### config.mk
export PLATFORM = ihp-sg13g2
export DESIGN_NAME = capture_timer
export DESIGN_NICKNAME = d
export VERILOG_FILES = /design/src/rtl/mcl51_capture_pkg.sv /design/src/rtl/sync_edge_detect.sv /design/src/rtl/capture_timer.sv
export SDC_FILE = /design/constraint.sdc
export NUM_CORES = 1
export LEC_CHECK = 0
export ABC_CLOCK_PERIOD_IN_PS = 1400
export BUFFER_PORTS_ARGS = -buffer_cell sg13g2_buf_2
export CELL_PAD_IN_SITES_DETAIL_PLACEMENT = 0
export CELL_PAD_IN_SITES_GLOBAL_PLACEMENT = 1
export CORE_ASPECT_RATIO = 0.7
export CORE_UTILIZATION = 49
export DETAILED_ROUTE_END_ITERATION = 10
export PLACE_DENSITY = 0.84
export SYNTH_ARGS = -nofsm -noshare
export SYNTH_HDL_FRONTEND = slang
export SYNTH_SLANG_ARGS = --single-unit
### constraint.sdc
create_clock -name CORE_CLK -period 1.4 [get_ports CORE_CLK]
set_input_delay 0.14 -clock CORE_CLK [delete_from_list [all_inputs] [get_ports CORE_CLK]]
set_output_delay 0.14 -clock CORE_CLK [all_outputs]
set_load 0.1 [all_outputs]
### src/rtl/mcl51_capture_pkg.sv
// Shared definitions for the MCL51 input-capture peripheral: FSM states,
// register addresses, status bit positions and the counter width.
package mcl51_capture_pkg;

  localparam int CNT_W = 24;
  localparam logic [CNT_W-1:0] CNT_MAX = {CNT_W{1'b1}};

  typedef enum logic [1:0] {
    IDLE    = 2'd0,
    ARM     = 2'd1,
    MEASURE = 2'd2,
    DONE    = 2'd3
  } cap_state_e;

  // Register map
  localparam logic [3:0] ADDR_PERIOD_HI  = 4'h0;
  localparam logic [3:0] ADDR_PERIOD_MID = 4'h1;
  localparam logic [3:0] ADDR_PERIOD_LO  = 4'h2;
  localparam logic [3:0] ADDR_HIGH_HI    = 4'h3;
  localparam logic [3:0] ADDR_HIGH_MID   = 4'h4;
  localparam logic [3:0] ADDR_HIGH_LO    = 4'h5;
  localparam logic [3:0] ADDR_STATUS     = 4'h6;
  localparam logic [3:0] ADDR_CTRL       = 4'h7;

  // Status byte bit positions
  localparam int STAT_DONE_BIT = 0;
  localparam int STAT_BUSY_BIT = 1;
  localparam int STAT_OVF_BIT  = 2;

  // Control register: bit 0 selects arm (1) or abort (0)
  localparam int CTRL_ARM_BIT = 0;

  // Assemble the status byte from its flags; unused bits read as zero.
  function automatic logic [7:0] status_byte(input logic done,
                                             input logic busy,
                                             input logic ovf);
    logic [7:0] s;
    s                = 8'h00;
    s[STAT_DONE_BIT] = done;
    s[STAT_BUSY_BIT] = busy;
    s[STAT_OVF_BIT]  = ovf;
    return s;
  endfunction

endpackage

### src/rtl/sync_edge_detect.sv
// Synchronizes an asynchronous pin into CORE_CLK and reports single-cycle
// rise/fall pulses plus the synchronized level. SYNC_STAGES must be >= 2.
// Edge pulses appear SYNC_STAGES cycles after the pin changes and are
// consumed by the user on the following edge.
module sync_edge_detect #(
  parameter int SYNC_STAGES = 2
) (
  input  logic CORE_CLK,
  input  logic RST_n,
  input  logic async_in,
  output logic rise,
  output logic fall,
  output logic level
);

  logic [SYNC_STAGES-1:0] sync_q;
  logic                   hist_q;

  // Synchronizer shift chain followed by one history flop for edge detection.
  // NOTE: sequential state uses non-blocking (<=) so every flop samples the
  // pre-edge values of the others; blocking here would collapse the chain.
  always_ff @(posedge CORE_CLK or negedge RST_n) begin
    if (!RST_n) begin
      sync_q <= '0;
      hist_q <= 1'b0;
    end else begin
      sync_q <= {sync_q[SYNC_STAGES-2:0], async_in};
      hist_q <= sync_q[SYNC_STAGES-1];
    end
  end

  assign level = sync_q[SYNC_STAGES-1];
  assign rise  = level & ~hist_q;
  assign fall  = ~level & hist_q;

endmodule

### src/rtl/capture_timer.sv
// Single-channel 24-bit input-capture peripheral on the MCL51 strobe bus.
// Measures period (rise to rise) and high time (rise to fall) of CAPTURE_IN
// in CORE_CLK cycles. OVF_LIMIT is the counter value at which a measurement
// gives up; it defaults to the full 24-bit range and only a shortened build
// lowers it.
module capture_timer
  import mcl51_capture_pkg::*;
#(
  parameter int               SYNC_STAGES = 2,
  parameter logic [7:0]       DEVICE_ID   = 8'h5B,
  parameter logic [CNT_W-1:0] OVF_LIMIT   = CNT_MAX
) (
  input  logic       CORE_CLK,
  input  logic       RST_n,
  input  logic [3:0] ADDRESS,
  input  logic [7:0] DATA_IN,
  output logic [7:0] DATA_OUT,
  input  logic       STROBE_WR,
  input  logic       CAPTURE_IN,
  output logic       CAPTURE_DONE
);

  cap_state_e       state_q, state_d;
  logic [CNT_W-1:0] counter_q;
  logic [CNT_W-1:0] period_q;
  logic [CNT_W-1:0] high_q;
  logic             done_q;
  logic             ovf_q;
  logic             fall_seen_q;

  logic             rise, fall;
  logic             sync_level_unused;
  logic [6:0]       data_in_unused;

  logic             ctrl_wr, arm_wr, abort_wr;
  logic             busy;
  logic             at_limit;

  sync_edge_detect #(
    .SYNC_STAGES (SYNC_STAGES)
  ) u_sync (
    .CORE_CLK (CORE_CLK),
    .RST_n    (RST_n),
    .async_in (CAPTURE_IN),
    .rise     (rise),
    .fall     (fall),
    .level    (sync_level_unused)
  );

  // Only bit 0 of the control byte carries meaning.
  assign data_in_unused = DATA_IN[7:1];

  assign ctrl_wr  = STROBE_WR && (ADDRESS == ADDR_CTRL);
  assign arm_wr   = ctrl_wr &&  DATA_IN[CTRL_ARM_BIT];
  assign abort_wr = ctrl_wr && !DATA_IN[CTRL_ARM_BIT];

  assign busy     = (state_q == ARM) || (state_q == MEASURE);
  assign at_limit = (counter_q == OVF_LIMIT);

  // FSM state register.
  always_ff @(posedge CORE_CLK or negedge RST_n) begin
    if (!RST_n) state_q <= IDLE;
    else        state_q <= state_d;
  end

  // Next-state logic; a control write overrides any edge or terminal event.
  // NOTE: state_d gets a default before any branch so no path leaves it
  // unassigned, which would otherwise infer a latch.
  always_comb begin
    state_d = state_q;
    if (arm_wr) begin
      state_d = ARM;
    end else if (abort_wr) begin
      state_d = IDLE;
    end else begin
      case (state_q)
        ARM:     if (rise) state_d = MEASURE;
        MEASURE: if (rise || at_limit) state_d = DONE;
        default: state_d = state_q;
      endcase
    end
  end

  // Measurement datapath: counter, captured results and status flags.
  always_ff @(posedge CORE_CLK or negedge RST_n) begin
    if (!RST_n) begin
      counter_q   <= '0;
      period_q    <= '0;
      high_q      <= '0;
      done_q      <= 1'b0;
      ovf_q       <= 1'b0;
      fall_seen_q <= 1'b0;
    end else if (arm_wr) begin
      // Old results stay readable until the new capture overwrites them.
      counter_q   <= '0;
      done_q      <= 1'b0;
      ovf_q       <= 1'b0;
      fall_seen_q <= 1'b0;
    end else if (abort_wr) begin
      counter_q <= '0;
    end else begin
      case (state_q)
        IDLE: begin
          counter_q <= '0;
        end
        ARM: begin
          if (rise) begin
            // The rise cycle itself is the first counted cycle.
            counter_q   <= {{(CNT_W-1){1'b0}}, 1'b1};
            fall_seen_q <= 1'b0;
          end
        end
        MEASURE: begin
          if (fall && !fall_seen_q) begin
            high_q      <= counter_q;
            fall_seen_q <= 1'b1;
          end
          if (rise) begin
            period_q <= counter_q;
            done_q   <= 1'b1;
          end else if (at_limit) begin
            // Saturate instead of wrapping; a missing fall saturates high too.
            period_q <= CNT_MAX;
            ovf_q    <= 1'b1;
            done_q   <= 1'b1;
            if (!fall_seen_q && !fall) high_q <= CNT_MAX;
          end else begin
            counter_q <= counter_q + {{(CNT_W-1){1'b0}}, 1'b1};
          end
        end
        default: begin
          // DONE: counter and results frozen until the next arm.
        end
      endcase
    end
  end

  // Combinational register read mux.
  always_comb begin
    DATA_OUT = 8'h00;
    case (ADDRESS)
      ADDR_PERIOD_HI:  DATA_OUT = period_q[23:16];
      ADDR_PERIOD_MID: DATA_OUT = period_q[15:8];
      ADDR_PERIOD_LO:  DATA_OUT = period_q[7:0];
      ADDR_HIGH_HI:    DATA_OUT = high_q[23:16];
      ADDR_HIGH_MID:   DATA_OUT = high_q[15:8];
      ADDR_HIGH_LO:    DATA_OUT = high_q[7:0];
      ADDR_STATUS:     DATA_OUT = status_byte(done_q, busy, ovf_q);
      ADDR_CTRL:       DATA_OUT = DEVICE_ID;
      default:         DATA_OUT = 8'h00;
    endcase
  end

  assign CAPTURE_DONE = done_q;

endmodule
== Yosys cells after proc, flatten, opt, wreduce, memory -nomap -nowiden ==
Cells that the tools add are included.
Cells by class
  add/subtract/negate cells: 1
  equal/unequal tests: 18
  mux-type cells: 32
  bitwise operators: 6
  reductions and logical operators: 26
Operator list (count)
  2-to-1 mux 24 bit: 11
  case mux 24 bit (3 select lines): 1
  case mux 8 bit (8 select lines): 1
  adder 24 x 1 -> 24 bit (second input constant): 1
  == test 24 bit (second input constant): 1
  == test 4 x 3 -> 1 bit (second input constant): 4
  AND reduction 4 bit: 4
  2-to-1 mux 1 bit: 13
  != test 4 bit (second input constant): 3
  AND reduction 3 bit: 3
  == test 4 x 2 -> 1 bit (second input constant): 2
  2-to-1 mux 2 bit: 4
  nonzero test 2 bit: 3
  nonzero test 3 bit: 2
  logical AND 1 bit: 5
  nonzero test 5 bit: 1
  == test 4 x 1 -> 1 bit (second input constant): 1
  zero test 4 bit: 1
  != test 4 x 3 -> 1 bit (second input constant): 1
  NOT 1 bit: 4
  case mux 2 bit (2 select lines): 1
  nonzero test 4 bit: 1
  zero test 1 bit: 3
  != test 3 x 2 -> 1 bit (second input constant): 1
  9 further kinds: 11
Storage, ports and cells
  register bits: 80
  input port bits: 16
  word-level logic and storage cells: 92

== Logic depth before layout (Yosys ltp) ==
Gate-level depths: netlist of the first run.
  depth in word-level cells: 7
  gate-level depth with buffers: 10
  depth with buffers taken out: 5

== By module ==
From an unflattened synthesis of the first run, not the netlist that was laid out.
Second synthesis, totals
  cell total of the unflattened synthesis: 470
  area total of the unflattened synthesis: 7805.4 µm²
Modules (own cells, without submodules)
  capture_timer: times used 1, cells an instance 465, area an instance 7640.3 µm²
  sync_edge_detect: times used 1, cells an instance 5, area an instance 165.1 µm²

== Worst setup path before layout of the first run ==
No wires, ideal clock.
  path kind: in2out
  start: in ADDRESS[1]
  end: out DATA_OUT[7]
  data arrival time: 1.552 ns
  slack: -0.292 ns
  stages on the path: 5
  path through: buf_2 -> buf_1 -> inv_1 -> a221oi_1 -> nor3_1
Between the ends
  cells in the longest elaborated chain, start to end: 2
  elaborated cells on any way between the ends: 9
  classes of those cells: 7 x eq/ne; 1 x mux; 1 x reduce/logical
RTL lines
  from (decl): line capture_timer.sv:15  | input logic [3:0] ADDRESS,
  == test 4 x 3 -> 1 bit, or another cell as far along: line capture_timer.sv:141  | case (ADDRESS)
  case mux 8 bit (8 select lines) *: line capture_timer.sv:141
  to (decl): line capture_timer.sv:17  | output logic [7:0] DATA_OUT,
Mark *: on every way between the ends. The rest lies on a longest branch, timed or not.

== Final worst setup path of the first run ==
  start: reg state_q[0]
  end: out DATA_OUT[1]
Between the ends
  cells in the longest elaborated chain, start to end: 3
  elaborated cells on any way between the ends: 4
  classes of those cells: 2 x eq/ne; 1 x mux; 1 x reduce/logical
RTL lines
  from (decl): line capture_timer.sv:23  | cap_state_e state_q, state_d;
  from (signal assigned): line capture_timer.sv:63  | else state_q <= state_d;
  == test 2 x 1 -> 1 bit or == test 2 bit (tied branches): line capture_timer.sv:57  | assign busy = (state_q == ARM) || (state_q == MEASURE);
  logical OR 1 bit *: line capture_timer.sv:57
  case mux 8 bit (8 select lines) *: line capture_timer.sv:141
Marks and branches as above.

==> results of run 1 <==
==> synthesized netlist by cell type, drive strengths merged <==
| library cell | n | area [sq um] |
|---|---|---|
| nor2b | 6 | 58.06 |
| nor3 | 4 | 36.29 |
| nor4 | 7 | 108.9 |
| nand2 | 28 | 206.8 |
| mux2 | 28 | 508.0 |
| nand3b | 5 | 63.50 |
| nand3 | 25 | 226.8 |
| and2 | 12 | 108.9 |
| and3 | 3 | 38.10 |
| mux4 | 4 | 152.4 |
| or2 | 25 | 226.8 |
| inv | 56 | 304.8 |
| a21oi | 16 | 150.6 |
| a221oi | 7 | 101.6 |
| a21o | 10 | 127.0 |
| buf | 38 | 440.9 |
| and4 | 4 | 58.06 |
| nor2 | 24 | 174.2 |
| a22oi | 33 | 358.0 |
| o21ai | 30 | 272.2 |
| nand2b | 9 | 81.65 |
| or3 | 2 | 25.40 |
| dfrbpq | 80 | 3919 |
| nand4 | 11 | 119.8 |
| xnor2 | 2 | 29.03 |
==> worst max-delay path: cells and delay by family (launching register included) <==
kind	cells	cell delay (ns)
and+or+nand+nor	3	0.32
AOI/OAI and AO/OA	2	0.24
buffers and inverters	2	0.20
DFF	1	0.19
==> through the flow <==
stage               utilization [%]  total power [W]   TNS (ns)
finish                        63.16         0.007931          0
detailed placement            56.63         0.005386  -0.002733
global placement              56.63         0.005344          0
CTS                           61.90         0.007855          0
floorplan                         -         0.004876          0
global route                  63.16         0.008226    -0.4142
==> layout by cell type, fill, tap and decap left out, types with 22 or more instances in the layout <==
cell	Yosys	routed
or2_1	25	25
buf_16	0	24
nor2_1	24	22
a22oi_1	33	33
nand2_1	27	27
buf_1	10	75
nand3_1	25	25
dfrbpq_1	80	77
inv_1	56	56
buf_2	17	25
mux2_1	28	28
o21ai_1	30	30
==> what timing repair did <==
action / 4_1_cts / 5_1_grt
pin swaps: 2 / 21
setup buffers: 4 / 10
hold buffers: 2 / 0
gates resized for setup: 3 / 26
setup endpoints to repair: 18 / 62
endpoints found under the hold margin: 2 / 0
cloned: 0 / 0
==> where the power goes <==
part	internal, W	switching, W	total (W)
sequential	0.00376	0.000154	0.00391
combinational	0.000724	0.000870	0.00159
clock	0.00171	0.000714	0.00242
total	0.00619	0.00174	0.00793
==> routing by layer <==
metal | part of all wire (%) | track usage, %
Metal2 | 44 | 17.80
Metal3 | 52 | 16.77
Metal4 | 3.3 | 0.06812
Metal5 | 0 | 0
==> path summary, 6_finish.rpt <==
path | depth (start not counted) | startpoint | end
max | 7 | state_q[0] | DATA_OUT[1]
min | 1 | RST_n | counter_q[4]
max reg2reg | 8 | state_q[1] | high_q[3]
min reg2reg | 0 | u_sync.sync_q[0] | u_sync.sync_q[1]
max in group asynchronous | 3 | RST_n | high_q[2]
min in group CORE_CLK | 0 | u_sync.sync_q[0] | u_sync.sync_q[1]
==> state kept, by name, indices dropped and copies added, names as in the netlist <==
signal and count:
high_q 24, u_sync.sync_q 2, u_sync.hist_q 1, ovf_q 1, period_q 24, counter_q 24, CAPTURE_DONE 1, fall_seen_q 1
state_q 2
==> cell families (layout without fill, tap and decap cells) <==
family / after synthesis / in the layout / share of synthesized area [%]
AO/OA/AOI/OAI: 96 / 96 / 12.78
XOR/XNOR: 2 / 2 / 0.3676
buffers and inverters: 94 / 199 / 9.443
flip-flops: 80 / 80 / 49.63
multiplexers: 32 / 32 / 8.363
AND/OR/NAND/NOR: 165 / 165 / 19.41
==> layout make-up <==
| class | count | area, sq um |
|---|---|---|
| Inverter | 56 | 304.8 |
| Timing Repair Buffer | 126 | 1490 |
| Multi-Input combinational cell | 295 | 3279 |
| Sequential cell | 80 | 3925 |
| Clock buffer | 17 | 749.3 |
| Fill cell | 782 | 5685 |
==> impl_metrics.yaml, run 1 <==
worst_setup_path:
  worstPathArrival_ns: 1.24
  path_class: "reg2out"
  crit_path_start_kind: "flop"
  cp_max_fo: 5
  cp.required_ns: 1.26
  critical_path.endpoint_type: "output pin"
  r2r_setup_slack_ns: 0.05
  cp_cell_sequence: "buf_8 -> nand2b_1 -> and3_2 -> o21ai_1 -> nand3_1 -> a21oi_2 -> buf_16"
  slowest_delay_ns: 0.19
  crit_slowest_cell: "dfrbpq_2"
clock_tree:
  cts_tree: "done"
  clock_latency_ns: 0.30
  clkTransAtPathRegs_ns: 0.03
  root_buffer: "buf_8"
  htree_levels: 4
  cts-buffers-inserted: 17
  clockBufferDepth: 2
  clock-sinks: 80
detailed_routing:
  drt_iter0_markers: 223
  wl_metal3_microns: 8578
  wl_metal2_microns: 7275
  drt-wirelength-per-cell_microns: 28.58
  vias_per_cell: 6.422
  wl_metal4_microns: 549
  dr.pass1.iters: 4
  drc: 0
  drt_wl_total_microns: 16400
  ant_nets: 0
  num_vias: 3686
global_routing:
  grt_usage_pct: 8.663
  antenna_found_initial: 0
  grt_pass1_vias: 3832
  grt_start_max_net_pins: 17
  grt_pass1_wl_microns: 25110
  grt-ovfl-total: 0
timing:
  period_minus_slack_ns: 1.381
  fanout_violations: 1
  final_hold_viol_count: 0
  setup_viol_count_final: 0
  setup_slack_ns: 0.01890
  rsz0062_at_grt: "yes"
  max_freq_mhz: 724.1
  fin_crit_sh_pct: 98.65
  max_slew_margin_pct: 90.31
  clock_skew_ns: 0.01596
  whs_ns: 0.1136
  final_max_slew_viol_count: 0
  tightest_slew_ns: 0.2429
layout:
  final_area_sq_um: 9747
  nets: 592
  layout-drive-gt1-share_pct: 14.98
  antenna_cells: 0
  area_growth_pct: 23.41
  fin_cells: 574
placement:
  port_buffers: 17
  post_dp_cell_area_sq_um: 8738
  place_congestion: 0.5112
  dp_cells: 541
  dp_hpwl_microns: 12850
  dpl_worst_slack_ns: -0.002733
synthesis:
  ys_warn_count: 1
  synth_nets: 485
  synthCells: 469
  ys_seq_area_share_pct: 49.63
  synth_area_sq_um: 7898
  synth-seq-cells: 80
  syn_area_per_cell_sq_um: 16.84
  ys_types: 32
power:
  p_leak_nw: 425.8
  vdd_drop_max_mv: 8.440
  p_per_area_nw_per_um2: 813.7
floorplan:
  die_h_microns: 141.2
  row_count: 27
  num_tap_cells: 0
  dieArea_sq_um: 26370
  num_io_pins: 25
  core-area_sq_um: 15430
  die_x_microns: 186.7
  start_util_pct: 51.18
run:
  cap_violations: 0
min_path:
  hold_class: "in2async"
outcome:
  violations: "max-fanout violations"
  status: "complete, but fails checks"
Power figures use the tool's default switching activity.
==> inputs of run 2 (changes only) <==
--- a/config.mk
+++ b/config.mk
@@ -5,14 +5,15 @@
 export SDC_FILE = /design/constraint.sdc
 export NUM_CORES = 1
 export LEC_CHECK = 0
-export ABC_CLOCK_PERIOD_IN_PS = 1400
+export ABC_CLOCK_PERIOD_IN_PS = 1100
 export BUFFER_PORTS_ARGS = -buffer_cell sg13g2_buf_2
 export CELL_PAD_IN_SITES_DETAIL_PLACEMENT = 0
 export CELL_PAD_IN_SITES_GLOBAL_PLACEMENT = 1
 export CORE_ASPECT_RATIO = 0.7
-export CORE_UTILIZATION = 49
+export CORE_UTILIZATION = 45
 export DETAILED_ROUTE_END_ITERATION = 10
-export PLACE_DENSITY = 0.84
+export HOLD_SLACK_MARGIN = 0.1
+export PLACE_DENSITY = 0.81
 export SYNTH_ARGS = -nofsm -noshare
 export SYNTH_HDL_FRONTEND = slang
 export SYNTH_SLANG_ARGS = --single-unit
==> constraint.sdc (replaced) <==
create_clock -name CORE_CLK -period 1.1 [get_ports CORE_CLK]
set_input_delay 0.11 -clock CORE_CLK [delete_from_list [all_inputs] [get_ports CORE_CLK]]
set_output_delay 0.11 -clock CORE_CLK [all_outputs]
set_load 0.1 [all_outputs]
==> run 2 against run 1 <==
- the flow finishes with violations (max-fanout violations, negative setup slack)
- total power rose by 34%
- combinational power is 45% higher
- final area up 9.8%
- via count rose by 7.1%
- sequential share of layout area is 3.3 points lower
- wire length increased by 11%
- critical path type unchanged
==> impl_metrics.yaml, run 2 (synthesized netlist as in run 1, its figures left out) <==
clock_tree:
  clock-sinks: 80
  clock_latency_ns: 0.30
  root_buffer: "buf_8"
  clkTransAtPathRegs_ns: 0.03
  htree_levels: 4
  cts_tree: "done"
  clockBufferDepth: 2
  cts-buffers-inserted: 17
global_routing:
  grt_start_max_net_pins: 17
  grt-ovfl-total: 0
  grt_pass1_wl_microns: 27930
  busiest_layer: "Metal2"
  antenna_found_initial: 0
  grt_pass1_vias: 4114
  metal4_usage_pct: 0
  grt_usage_pct: 8.791
  grt_use_metal3_pct: 16.68
  grt_use_metal2_pct: 18.55
power:
  p_per_area_nw_per_um2: 992.4
  p_switching_w: 0.002393
  power_frac_comb_pct: 21.7
  p_int_w: 0.008230
  power.share.clock_pct: 31.0
  p_sw_share_pct: 22.52
  seqPwrFrac_pct: 47.3
  vdd_drop_max_mv: 13.08
  p_leak_nw: 473.4
floorplan:
  row_count: 28
  num_tap_cells: 0
  die_x_microns: 193.3
  start_util_pct: 47.25
  die_h_microns: 145.8
  num_io_pins: 25
  core-area_sq_um: 16710
  dieArea_sq_um: 28200
timing:
  setup_viol_count_final: 82
  period_minus_slack_ns: 1.340
  max_freq_mhz: 746.0
  final_hold_viol_count: 0
  tightest_slew_ns: 0.2866
  whs_ns: 0.1979
  rsz0062_at_grt: "yes"
  clock_skew_ns: 0.005099
  final_max_slew_viol_count: 0
  max_slew_margin_pct: 88.57
  fanout_violations: 1
  fin_crit_sh_pct: 121.9
  setup_slack_ns: -0.2405
layout:
  area_growth_pct: 35.54
  reg.largest.list: "counter_q x24, high_q x24, period_q x24"
  final_area_sq_um: 10710
  antenna_cells: 0
  layout_commonest_cell: "buf_1"
  layout_common_cells: "111 x buf_1, 62 x dfrbpq_1, 52 x inv_1"
  fin_cells: 640
  nets: 645
  layout-drive-gt1-share_pct: 23.59
  fill_cells: 791
detailed_routing:
  vias_per_cell: 6.167
  drt_wl_total_microns: 18240
  wl_metal4_microns: 485
  dr.pass1.iters: 4
  drt_iter0_markers: 248
  wl_metal2_microns: 8403
  drc: 0
  wl_metal3_microns: 9349
  drt-wirelength-per-cell_microns: 28.50
  ant_nets: 0
  num_vias: 3947
worst_setup_path:
  r2r-start: "counter_q[8]"
  ff2ff_path_depth: 8
  slowest_delay_ns: 0.19
  crit_path_start_kind: "flop"
  crit_slowest_cell: "dfrbpq_2"
  cp_max_fo: 4
  path_class: "reg2out"
  worstPathArrival_ns: 1.23
  r2r_setup_slack_ns: -0.24
  cp_cell_sequence: "nand2b_1 -> and3_1 -> o21ai_1 -> nand3_1 -> a21oi_2 -> buf_16"
  cp.required_ns: 0.99
  critical_path.endpoint_type: "output pin"
  reg2reg_to: "counter_q[20]"
run:
  cap_violations: 0
placement:
  place_congestion: 0.4678
  dp_cells: 579
  post_dp_cell_area_sq_um: 9168
  dp_hpwl_microns: 13800
  port_buffers: 17
min_path:
  hold_depth: 0
  hold_class: "reg2reg"
  min-delay-start: "u_sync.sync_q[0]"
  hold_end: "u_sync.sync_q[1]"
outcome:
  violations: "max-fanout violations, negative setup slack"
  status: "complete, but fails checks"
==> run 2: cell types whose count changed in the layout (fill, tap and decap cells not counted), sizes merged <==
cell and delta:
dlygate4sd3 +1, buf +65
==> run 2: final cells by class <==
type / count / area (sq um) / area share [%]
multi-input cells: 295 / 3375 / 31.53
clock buffers: 30 / 843.7 / 7.881
repair buffers: 179 / 2223 / 20.76
inverters: 56 / 312.1 / 2.915
flip-flops and latches: 80 / 3952 / 36.92
==> run 2: metrics by stage <==
| step | TNS, ns | total power [W] | setup WS, ns | util, % |
|---|---|---|---|---|
| final | -15.22 | 0.01062 | -0.2405 | 64.05 |
| after global routing | -20.87 | 0.01099 | -0.3535 | 64.05 |
| after CTS | -13.48 | 0.01050 | -0.2512 | 62.91 |
| after detailed placement | -11.52 | 0.006962 | -0.2354 | 54.85 |
| after global placement | -11.30 | 0.006920 | -0.2250 | 54.85 |
| after floorplan | -5.528 | 0.006288 | -0.1353 | - |
==> run 2: worst max-delay path, delay by kind of cell, from the launching register on <==
family          cells  cell delay [ns]
simple gates        3             0.42
compound gates      2             0.21
flops               1             0.19
buf+inv             1             0.12
==> run 2: metal layers <==
layer   vias up  share of wire, %
Metal5        -                 0
Metal4        0               2.7
Metal3      104                51
Metal2     1831                46
Metal1     2012                 -
==> run 2: worst max-delay path by stage <==
stage                      start            end  slack, ns  cells after the start
finish                state_q[1]    DATA_OUT[1]      -0.24                      6
CTS                   state_q[0]    DATA_OUT[1]      -0.25                      7
floorplan           counter_q[1]      high_q[6]      -0.14                      9
global placement    counter_q[1]  counter_q[17]      -0.22                      9
global route          state_q[1]    DATA_OUT[1]      -0.35                      6
detailed placement  counter_q[3]  counter_q[17]      -0.24                      7
==> run 2: power by group through the flow <==
stage                     sequential [W]  clock [W]  combinational, W
final                            0.00502    0.00330           0.00230
after global placement           0.00500          0           0.00192
after CTS                        0.00500    0.00331           0.00218
after detailed placement         0.00501          0           0.00195
after floorplan                  0.00500          0           0.00128
after global routing             0.00506    0.00344           0.00249
==> run 2: what timing repair did <==
item                                   in CTS  in global routing
pin swaps                                  40                 18
setup endpoints to repair                  83                 83
setup buffers                              19                 15
hold buffers                                3                  0
endpoints found under the hold margin       5                  0
gates resized for setup                    60                 22
==> inputs of run 3 (changes only) <==
--- a/config.mk
+++ b/config.mk
@@ -5,15 +5,15 @@
 export SDC_FILE = /design/constraint.sdc
 export NUM_CORES = 1
 export LEC_CHECK = 0
-export ABC_CLOCK_PERIOD_IN_PS = 1100
+export ABC_CLOCK_PERIOD_IN_PS = 1580
 export BUFFER_PORTS_ARGS = -buffer_cell sg13g2_buf_2
 export CELL_PAD_IN_SITES_DETAIL_PLACEMENT = 0
 export CELL_PAD_IN_SITES_GLOBAL_PLACEMENT = 1
 export CORE_ASPECT_RATIO = 0.7
-export CORE_UTILIZATION = 45
+export CORE_UTILIZATION = 53
 export DETAILED_ROUTE_END_ITERATION = 10
 export HOLD_SLACK_MARGIN = 0.1
-export PLACE_DENSITY = 0.81
+export PLACE_DENSITY = 0.9
 export SYNTH_ARGS = -nofsm -noshare
 export SYNTH_HDL_FRONTEND = slang
 export SYNTH_SLANG_ARGS = --single-unit
==> constraint.sdc (replaced) <==
create_clock -name CORE_CLK -period 1.58 [get_ports CORE_CLK]
set_input_delay 0.158 -clock CORE_CLK [delete_from_list [all_inputs] [get_ports CORE_CLK]]
set_output_delay 0.158 -clock CORE_CLK [all_outputs]
set_load 0.1 [all_outputs]
==> run 3 against run 2 <==
- the run ends with max-fanout violations unresolved
- largest power group unchanged
- non-clock buffer count shrank 99
- total power fell by 35%
- clock power fell by 34%
- die area is 12% lower
- worst hold slack worse by 0.081 ns
- sequential share of layout area is 5.8 points higher
- highest routed layer is now Metal5
- clock-buffer cell count decreased by 13
==> impl_metrics.yaml, run 3 (synthesized netlist as in run 1, its figures left out) <==
clock_tree:
  root_buffer: "buf_8"
  cts_tree: "done"
  clock_latency_ns: 0.30
  clkTransAtPathRegs_ns: 0.03
  clock-sinks: 80
  htree_levels: 4
  cts-buffers-inserted: 17
  clockBufferDepth: 2
worst_setup_path:
  reg2reg_to: "high_q[21]"
  r2r_setup_slack_ns: 0.12
  cp_max_fo: 6
  path_class: "reg2out"
  crit_end: "DATA_OUT[1]"
  worstPathArrival_ns: 1.32
  cp.required_ns: 1.42
  critical_path.endpoint_type: "output pin"
  r2r-start: "counter_q[3]"
  cp-startpoint: "state_q[0]"
  crit_path_start_kind: "flop"
  ff2ff_path_depth: 7
detailed_routing:
  drc: 0
  vias_per_cell: 6.856
  drt_wl_total_microns: 16520
  ant_nets: 0
  drt-wirelength-per-cell_microns: 31.29
  num_vias: 3620
  drt_iter0_markers: 225
  dr.pass1.iters: 4
run:
  cap_violations: 0
global_routing:
  grt_pass1_wl_microns: 25590
  grt_usage_pct: 9.162
  grt-ovfl-total: 0
  grt_pass1_vias: 3697
  antenna_found_initial: 0
  grt_start_max_net_pins: 17
floorplan:
  num_io_pins: 25
  core-area_sq_um: 14290
  dieArea_sq_um: 24810
  start_util_pct: 55.26
  num_tap_cells: 0
  die_x_microns: 180.9
  die_h_microns: 137.1
  row_count: 26
timing:
  tightest_slew_ns: 0.3924
  setup_tns_ns: 0
  final_max_slew_viol_count: 0
  fin_crit_sh_pct: 93.49
  period_minus_slack_ns: 1.477
  max_slew_margin_pct: 84.35
  setup_viol_count_final: 0
  setup_slack_ns: 0.1029
  max_freq_mhz: 677.0
  fanout_violations: 1
  clock_skew_ns: 0.005668
  final_hold_viol_count: 0
  rsz0062_at_grt: "no"
outcome:
  status: "complete, but fails checks"
  violations: "max-fanout violations"
layout:
  nets: 546
  layout_commonest_cell: "dfrbpq_1"
  fin_cells: 528
  reg.largest.list: "counter_q x24, high_q x24, period_q x24"
  antenna_cells: 0
  layout-drive-gt1-share_pct: 10.98
  area_growth_pct: 16.06
  fill_cells: 684
  layout_common_cells: "80 x dfrbpq_1, 56 x inv_1, 45 x buf_1"
placement:
  dp_hpwl_microns: 12590
  dpl_worst_slack_ns: 0.04297
  dp_cells: 509
  port_buffers: 17
  place_congestion: 0.4928
power:
  p_sw_share_pct: 22.09
  p_per_area_nw_per_um2: 747.8
  p_leak_nw: 391.7
  seqPwrFrac_pct: 50.8
  p_int_w: 0.005340
  power.share.clock_pct: 31.6
  vdd_drop_max_mv: 10.89
  power_frac_comb_pct: 17.5
  p_switching_w: 0.001514
min_path:
  hold_class: "in2async"
run 3: cell types whose count changed in the layout (fill, tap and decap cells not counted), moves of 7 or more:
cell      delta
nand2_2     -10
nand2_1     +10
buf_8       -15
buf_2       -24
buf_1       -66
a21oi_2      -7
buf_16       -7
dfrbpq_2    -18
a21oi_1      +7
dfrbpq_1    +18
run 3: power groups by stage:
stage / Combinational, W / Clock (W) / Sequential [W]
after global routing: 0.00132 / 0.00225 / 0.00351
after CTS: 0.00118 / 0.00218 / 0.00348
after detailed placement: 0.00117 / 0 / 0.00350
final: 0.00120 / 0.00217 / 0.00348
after global placement: 0.00115 / 0 / 0.00349
after floorplan: 0.000829 / 0 / 0.00348
run 3: worst max-delay path: stages (launching register included):
cell and delay [ns]:
dfrbpq_1 0.22, nand2b_2 0.15, and3_1 0.15, o21ai_1 0.11
nand3_1 0.11, a21oi_1 0.14, buf_8 0.15
run 3: what timing repair did:
| action | 4_1_cts | 5_1_grt |
|---|---|---|
| gates resized for setup | 0 | 3 |
| setup buffers | 0 | 0 |
| endpoints found under the setup margin | 0 | 1 |
| hold buffers | 2 | 0 |
| endpoints found under the hold margin | 4 | 0 |
run 3: worst min-delay path by stage:
stage / start / to / slack [ns] / cells after the start
global route: RST_n / high_q[10] / 0.10 / 1
detailed placement: u_sync.sync_q[0] / u_sync.sync_q[1] / 0.18 / 0
floorplan: u_sync.sync_q[0] / u_sync.sync_q[1] / 0.18 / 0
finish: RST_n / high_q[10] / 0.12 / 1
global placement: u_sync.sync_q[0] / u_sync.sync_q[1] / 0.18 / 0
CTS: RST_n / high_q[10] / 0.11 / 1
run 3: layer usage:
layer	part of all wire (%)	GRT usage, %	up-vias	wire length (microns)
Metal1	-	-	1799	-
Metal2	45	20.60	1708	7489
Metal3	51	16.38	105	8406
Metal4	3.2	0.07209	8	527
Metal5	0.59	0	-	98
run 3: area by class of cell:
class	instances	area, sq um	area share (%)
clock buffers	17	749.3	8.175
inverters	56	304.8	3.325
multi-input cells	295	3246	35.41
flip-flops and latches	80	3919	42.76
repair buffers	80	947.1	10.33
run 3: metrics by stage:
| step | instance area, sq um | util (%) | hold WS, ns | total power (W) |
|---|---|---|---|---|
| 4_1_cts | 9146 | 63.99 | 0.1123 | 0.006845 |
| 5_1_grt | 9166 | 64.13 | 0.1014 | 0.007084 |
| 6_report | 9166 | 64.13 | 0.1172 | 0.006854 |
| 2_1_floorplan | 7905 | - | 0.1836 | 0.004310 |
| 3_3_place_gp | 8364 | 58.52 | 0.1845 | 0.004642 |
| 3_5_place_dp | 8364 | 58.52 | 0.1842 | 0.004671 |
